## config.mk

```make
export PLATFORM = asap7
export DESIGN_NAME = mem_port_arbiter
export DESIGN_NICKNAME = d
export VERILOG_FILES = /design/src/rtl/mem_port_arbiter.sv
export SDC_FILE = /design/constraint.sdc
export NUM_CORES = 1
export LEC_CHECK = 0
export BUFFER_PORTS_ARGS = -buffer_cell BUFx2_ASAP7_75t_R
export CAP_MARGIN = 30
export CORE_MARGIN = 3
export CORE_UTILIZATION = 34
export CORNER = TC
export CTS_CLUSTER_DIAMETER = 15
export CTS_CLUSTER_SIZE = 8
export DETAILED_ROUTE_END_ITERATION = 8
export PLACE_DENSITY = 0.8
export SYNTH_ARGS = -nofsm -noshare
export SYNTH_HDL_FRONTEND = slang
export SYNTH_SLANG_ARGS = --single-unit
export TNS_END_PERCENT = 5
```

## constraint.sdc

```tcl
# times in ps, capacitances in fF
create_clock -name clk -period 210 [get_ports clk]
set_input_delay 10.5 -clock clk [delete_from_list [all_inputs] [get_ports clk]]
set_output_delay 10.5 -clock clk [all_outputs]
set_load 0.5 [all_outputs]
```

## src/rtl/mem_port_arbiter.sv

```systemverilog
// Two-port round-robin arbiter for the multicycle MIPS unified memory port.
// Serialises CPU (port 0) and DMA/loader (port 1) accesses with fixed wait states.
module mem_port_arbiter #(
  parameter int unsigned AW      = 32,
  parameter int unsigned DW      = 32,
  parameter int unsigned LATENCY = 1
) (
  input  logic          clk,
  input  logic          reset,
  input  logic          req0,
  input  logic          we0,
  input  logic [AW-1:0] addr0,
  input  logic [DW-1:0] wdata0,
  output logic          ack0,
  input  logic          req1,
  input  logic          we1,
  input  logic [AW-1:0] addr1,
  input  logic [DW-1:0] wdata1,
  output logic          ack1,
  output logic [DW-1:0] rdata,
  output logic [AW-1:0] mem_adr,
  output logic          mem_we,
  output logic [DW-1:0] mem_wd,
  input  logic [DW-1:0] mem_rd,
  output logic          busy,
  output logic          owner
);

  localparam int unsigned   CW        = $clog2(LATENCY) + 1;
  localparam logic [CW-1:0] CNT_START = CW'(LATENCY - 1);

  typedef enum logic {IDLE, ACCESS} state_e;

  state_e        state_q, state_d;
  logic          owner_q, owner_d;
  logic          lastg_q, lastg_d;
  logic [CW-1:0] cnt_q, cnt_d;
  logic          grant;

  always_ff @(posedge clk or negedge reset) begin
    if (!reset) begin
      state_q <= IDLE;
      owner_q <= 1'b0;
      lastg_q <= 1'b1;
      cnt_q   <= '0;
    end else begin
      state_q <= state_d;
      owner_q <= owner_d;
      lastg_q <= lastg_d;
      cnt_q   <= cnt_d;
    end
  end

  always_comb begin
    state_d = state_q;
    owner_d = owner_q;
    lastg_d = lastg_q;
    cnt_d   = cnt_q;
    grant   = 1'b0;
    ack0    = 1'b0;
    ack1    = 1'b0;
    rdata   = '0;
    mem_adr = '0;
    mem_wd  = '0;
    mem_we  = 1'b0;
    busy    = 1'b0;
    unique case (state_q)
      IDLE: begin
        if (req0 || req1) begin
          // On contention the port that did not win last time is granted.
          grant   = (req0 && req1) ? ~lastg_q : req1;
          owner_d = grant;
          lastg_d = grant;
          cnt_d   = CNT_START;
          state_d = ACCESS;
        end
      end
      ACCESS: begin
        busy    = 1'b1;
        mem_adr = owner_q ? addr1 : addr0;
        mem_wd  = owner_q ? wdata1 : wdata0;
        // Write strobe only in the first access cycle: one strobe per write.
        if (cnt_q == CNT_START) mem_we = owner_q ? we1 : we0;
        if (cnt_q != '0) begin
          cnt_d = cnt_q - 1'b1;
        end else begin
          ack0    = ~owner_q;
          ack1    = owner_q;
          rdata   = mem_rd;
          state_d = IDLE;
        end
      end
      default: state_d = IDLE;
    endcase
  end

  assign owner = owner_q;

endmodule
```

==> results_dict.tcl, run 1 <==
set metrics [dict create \
    cts.sinks 3 \
    crit_type "flop to output pin" \
    synth_seq_area_share 0.0459 \
    path_delay_family "buffers and inverters" \
    syn_inst 267 \
    worstSetupEndpointType "output pin" \
    async_flop_share 1.00 \
    io_buffers 266 \
    cts_buffer_depth 2 \
    viasPerCell 5.73 \
    synth_commonest_cells "AND2x2 (156), AO21x1 (66), BUFx2 (14), AND2x4 (7), BUFx6f (7)" \
    synth.ff_latch_count 3 \
    stdcell_count 593 \
    drt-total-wl_um 1620 \
    row_count 30 \
    dp_cells 581 \
    drv_cap 0 \
    synth_compound_area_frac 0.247 \
    grt_first_pass_wirelength_um 2190 \
    htree_levels 1 \
    antenna_left 0 \
    clk-insertion-delay-late_ps 34 \
    clock_skew_ps 1.22 \
    start_util 0.361 \
    setup_viol 75 \
    cts_buffers 3 \
    hold_viol_final 0 \
    whs_ps 4.30 \
    synth_simple_gate_area_frac 0.603 \
    fin_nets 700 \
    synth_top_cell_by_area "AND2x2" \
    cts-root-buf "BUFx2" \
    critPathArrivalTime_ps 235 \
    netlist.area_leader.share 0.551 \
    critPathRequiredTime_ps 200 \
    vias 3396 \
    synth_xor_area_frac 0 \
    area_delta_synth_final_pct 93.0 \
    die-width_um 14.5 \
    slew_viol_final 0 \
    synth.most_common_cell "AND2x2" \
    p_per_area_nw_per_um2 12100 \
    dr_wl_m4_um 369 \
    synth_fa_ha_area_frac 0 \
    cts.reportedPaths.clkPinSlew_ps 10 \
    tightest_slew_ps 65.4 \
    synth_cell_types 16 \
    leakage_nw 49.0 \
    grt_max_degree 54 \
    synth_ff_type "DFFASRHQNx1" \
    dp_hpwl_um 1470 \
    wl_m3_um 552 \
    status "complete, but fails checks" \
    peakVddDrop_mv 3.52 \
    start_kind "flop" \
    m2_length_um 386 \
    die_area_um2 211 \
    holdCritPathClass "input pin to flop" \
    cp_num_buf_inv 3 \
    drc 0 \
    fin_ws_ps -35.3 \
    min_period_ps 245 \
    core_area_um2 68.7 \
    ioPinCount 267 \
    fp.dieH_um 14.5 \
    track_usage 0.0868 \
    synth_area_leaders "AND2x2 (55%), AO21x1 (23%), DFFASRHQNx1 (4.6%)" \
    cpMaxStageDelayCell "DFFASRHQNx1" \
    syn_area_um2 24.8 \
    ys_warn_count 1 \
    period_share 1.17 \
    wl_per_cell_um 2.73 \
    critPathMaxFanout 7 \
    gr-total-overflow 0 \
    drive_above_1_share 0.852 \
    dp_slack_ps -4.71 \
    gp_congestion 0.551 \
    grt_pass1_vias 3374 \
    drtIter0Drc 53 \
    dr.pass1.iters 4 \
    cts_tree "done" \
    rsz0062_at_grt "true" \
    relSlewSlack 0.796 \
    max_stage_delay_ps 62 \
    syn_area_per_cell_um2 0.0927 \
    antenna_cells 0 \
    cp_cell_sequence "BUFx6f > BUFx12f > AND2x2 > AO21x1 > AND2x4 > BUFx2" \
    max_freq_mhz 4080 \
    synth_comb_area_leader "simple AND/OR/NAND/NOR gates" \
    violations "negative setup slack" \
]
==> stage by stage <==
step	power, mW	instance area [um2]	setup TNS [ps]	utilization
finish	0.576	47.8	-2176	0.696
global route	0.608	47.8	-2883	0.696
CTS	0.539	46.1	-2242	0.671
detailed placement	0.488	44.8	-87.6	0.653
global placement	0.484	44.8	-7.76	0.653
floorplan	0.338	24.8	0	-
==> where the power goes <==
group | switching [mW] | internal (mW) | leakage (nW) | total (mW)
Clock | 0.00894 | 0.0189 | 0.273 | 0.0279
Sequential | 0.00341 | 0.0201 | 0.532 | 0.0235
Combinational | 0.186 | 0.339 | 48.2 | 0.525
==> what timing repair did <==
item / CTS / global route
endpoints found under the setup margin: 96 / 99
hold buffers: 3 / 0
resized for setup: 12 / 43
hold endpoints to repair: 3 / 0
cloned: 1 / 3
setup buffers: 1 / 1
==> logic make-up (layout without fill, tap and decap cells) <==
group	Yosys count	after routing
buf+inv	28	292
simple gates	166	166
compound gates	69	69
other cells	1	3
flops	3	3
==> cell type report <==
| type | count | area, um2 |
|---|---|---|
| Clock buffer | 4 | 0.292 |
| Fill cell | 398 | 20.9 |
| Inverter | 4 | 0.248 |
| Multi-Input combinational cell | 235 | 21.2 |
| Sequential cell | 3 | 1.14 |
| Tap cell | 60 | 1.75 |
| Tie cell | 3 | 0.131 |
| Timing Repair Buffer | 284 | 23.0 |
==> layer usage <==
| metal | track usage | vias up | part of all wire |
|---|---|---|---|
| M5 | 0.0922 | 0 | 0.19 |
| M7 | 0 | - | 0 |
| M3 | 0.134 | 369 | 0.34 |
| M2 | 0.117 | 1493 | 0.24 |
| M6 | 0 | 0 | 0 |
| M4 | 0.0999 | 163 | 0.23 |
| M1 | - | 1371 | - |
==> final timing paths <==
kind / startpoint / end / slack, ps / cells after the start
setup / recovery: owner / mem_adr[24] / -35 / 6
hold / removal: req0 / state_q / 4 / 2
setup reg to reg: state_q / owner / 47 / 4
hold reg to reg: lastg_q / lastg_q / 77 / 2
max in group asynchronous: reset / lastg_q / 172 / 4
min in group asynchronous: reset / state_q / 15 / 4
==> worst register-to-register path, stage by stage (launching register included) <==
cell and delay [ps]:
DFFASRHQNx1 61, BUFx3 28, NAND2x1 14, AO32x1 33
INVx1 9
==> registers in the layout, summed over array words and instances (netlist names) <==
| signal | cells |
|---|---|
| lastg_q | 1 |
| owner | 1 |
| state_q | 1 |
==> cells in the final DEF, fill, tap and decap left out, types with 3 or more instances in the layout <==
cell type	count
BUFx2	249
AND2x2	153
AO21x1	66
BUFx3	25
AND2x4	10
BUFx12f	7
BUFx6f	5
DFFASRHQNx1	3
TIEHIx1	3
No activity file was read; power rests on OpenSTA's default activity.
==> run 2: changes to the inputs <==
Settings changed: CELL_PAD_IN_SITES_DETAIL_PLACEMENT set to 0, CELL_PAD_IN_SITES_GLOBAL_PLACEMENT set to 2, CORE_UTILIZATION 34 to 15, PLACE_DENSITY 0.8 to 0.81.
==> run 2 against run 1 <==
Compared with the run above: global-route usage shrank 3.3 points; critical endpoint is now mem_adr[17]; worst hold slack gained 2.3 ps; fmax shrank 5.1%; highest routed layer unchanged; final cell count grew 5.7%; the flow still finishes with violations (negative setup slack); sequential share of layout area shrank 0.067 points; register-to-register slack lost 12 ps; clock-buffer cell count is the same; combinational power is essentially flat; clock power grew 39%; first-iteration DRC count shrank 34%; flip-flop and latch count is the same.
==> results_dict.tcl, run 2 (same netlist as run 1, synthesis figures left out) <==
set metrics [dict create \
    power_frac_comb 0.894 \
    fin_ws_ps -48.4 \
    ioPinCount 267 \
    critPathRequiredTime_ps 200 \
    grtUsagem3 0.0772 \
    cts.reportedPaths.clkPinSlew_ps 10 \
    drtIter0Drc 35 \
    setup_viol 99 \
    rsz0062_at_grt "true" \
    hold_viol_final 0 \
    antenna_cells 0 \
    busiest_layer "M2" \
    critPathMaxFanout 16 \
    die-width_um 18.8 \
    period_share 1.23 \
    io_buffers 266 \
    area_delta_synth_final_pct 98.6 \
    finalPower_mw 0.586 \
    wl_m3_um 557 \
    violations "negative setup slack" \
    cts-root-buf "BUFx4" \
    slew_viol_final 0 \
    start_kind "flop" \
    dp_slack_ps -2.01 \
    relSlewSlack 0.747 \
    track_usage 0.0537 \
    holdCritPathClass "input pin to async pin" \
    stdcell_count 627 \
    cts_tree "done" \
    switching_share 0.342 \
    status "complete, but fails checks" \
    core_area_um2 159 \
    fin_util 0.309 \
    intPower_mw 0.385 \
    p_seq_frac 0.040 \
    antenna_left 0 \
    tns_ps -3266 \
    fin_nets 702 \
    p_per_area_nw_per_um2 11900 \
    grt_pass1_vias 3394 \
    gr-total-overflow 0 \
    dr.pass1.iters 3 \
    clock_power_share 0.066 \
    dp_cells 614 \
    fp.dieH_um 18.8 \
    min_period_ps 258 \
    drt-total-wl_um 1680 \
    peakVddDrop_mv 2.04 \
    tightest_slew_ps 80.9 \
    wl_per_cell_um 2.68 \
    dp_hpwl_um 1500 \
    gp_congestion 0.539 \
    worstSetupEndpointType "output pin" \
    cts_buffer_depth 2 \
    clk-insertion-delay-late_ps 44 \
    dr_wl_m4_um 345 \
    viasPerCell 5.35 \
    switching_power_mw 0.200 \
    cts.sinks 3 \
    leakage_nw 49.5 \
    vias 3354 \
    use_m4 0.0563 \
    layout_commonest_cell "BUFx2" \
    final_cell_mix "BUFx2 (248), AND2x2 (143), AO21x1 (66), BUFx3 (29), AND2x4 (20)" \
    grt_max_degree 55 \
    start_util 0.156 \
    clock_skew_ps 0.414 \
    cts_buffers 3 \
    drc 0 \
    htree_levels 1 \
    die_area_um2 355 \
    drive_above_1_share 0.852 \
    grt_first_pass_wirelength_um 2310 \
    m2_length_um 459 \
    critPathArrivalTime_ps 248 \
    max_freq_mhz 3870 \
    use_m2 0.0832 \
    drv_cap 0 \
    row_count 46 \
    crit_type "flop to output pin" \
]
-- run 2: cell types whose count changed in the layout (fill, tap and decap cells not counted), sizes merged --
cell  previous run  this run
BUF            288       290
-- run 2: final timing paths --
kind,start,endpoint,slack (ps),cells past startpoint
worst max-delay path,owner,mem_adr[17],-48,6
worst min-delay path,reset,owner,7,4
worst max register to register,owner,owner,35,4
worst min register to register,state_q,state_q,93,2
max in group asynchronous,reset,lastg_q,181,4
min in group clk,req0,state_q,12,3
-- run 2: through the flow --
stage / instance area (um2) / hold slack [ps]
global route: 49.2 / 8.10
global placement: 45.8 / 4.63
finish: 49.2 / 6.63
floorplan: 24.8 / -16.2
CTS: 47.8 / 4.69
detailed placement: 45.8 / 5.16
-- run 2: cell type report --
type                    instances  area, um2
fillers                       788        110
flip-flops and latches          3       1.14
clock buffers                   4      0.379
multi-input cells             235       21.8
tie cells                       3      0.131
well taps                      92       2.68
repair buffers                286       22.8
inverters                       4      0.233
-- run 2: per-layer routing --
layer / share of wire / up-vias
M7: 0 / -
M6: 0 / 0
M5: 0.19 / 0
M4: 0.20 / 156
M3: 0.33 / 330
M2: 0.27 / 1493
M1: - / 1375
-- run 2: what timing repair did --
item,in CTS,in global routing
gates resized for setup,25,35
pin swaps,0,12
hold endpoints to repair,6,0
hold buffers,6,0
setup endpoints to repair,99,100
setup buffers,1,0
gates cloned,1,1
-- run 2: power by group through the flow --
stage | combinational [mW] | sequential [mW] | clock, mW
3_3_place_gp | 0.470 | 0.0235 | 0
6_report | 0.524 | 0.0235 | 0.0387
5_1_grt | 0.555 | 0.0238 | 0.0401
4_1_cts | 0.508 | 0.0235 | 0.0390
2_1_floorplan | 0.313 | 0.0257 | 0
3_5_place_dp | 0.471 | 0.0234 | 0
-- run 2: worst max-delay path: stages, from the launching register on --
cell	delay (ps)
DFFASRHQNx1	63
BUFx3	31
BUFx12f	22
AND2x2	25
AO21x1	21
AND2x2	19
BUFx2	18
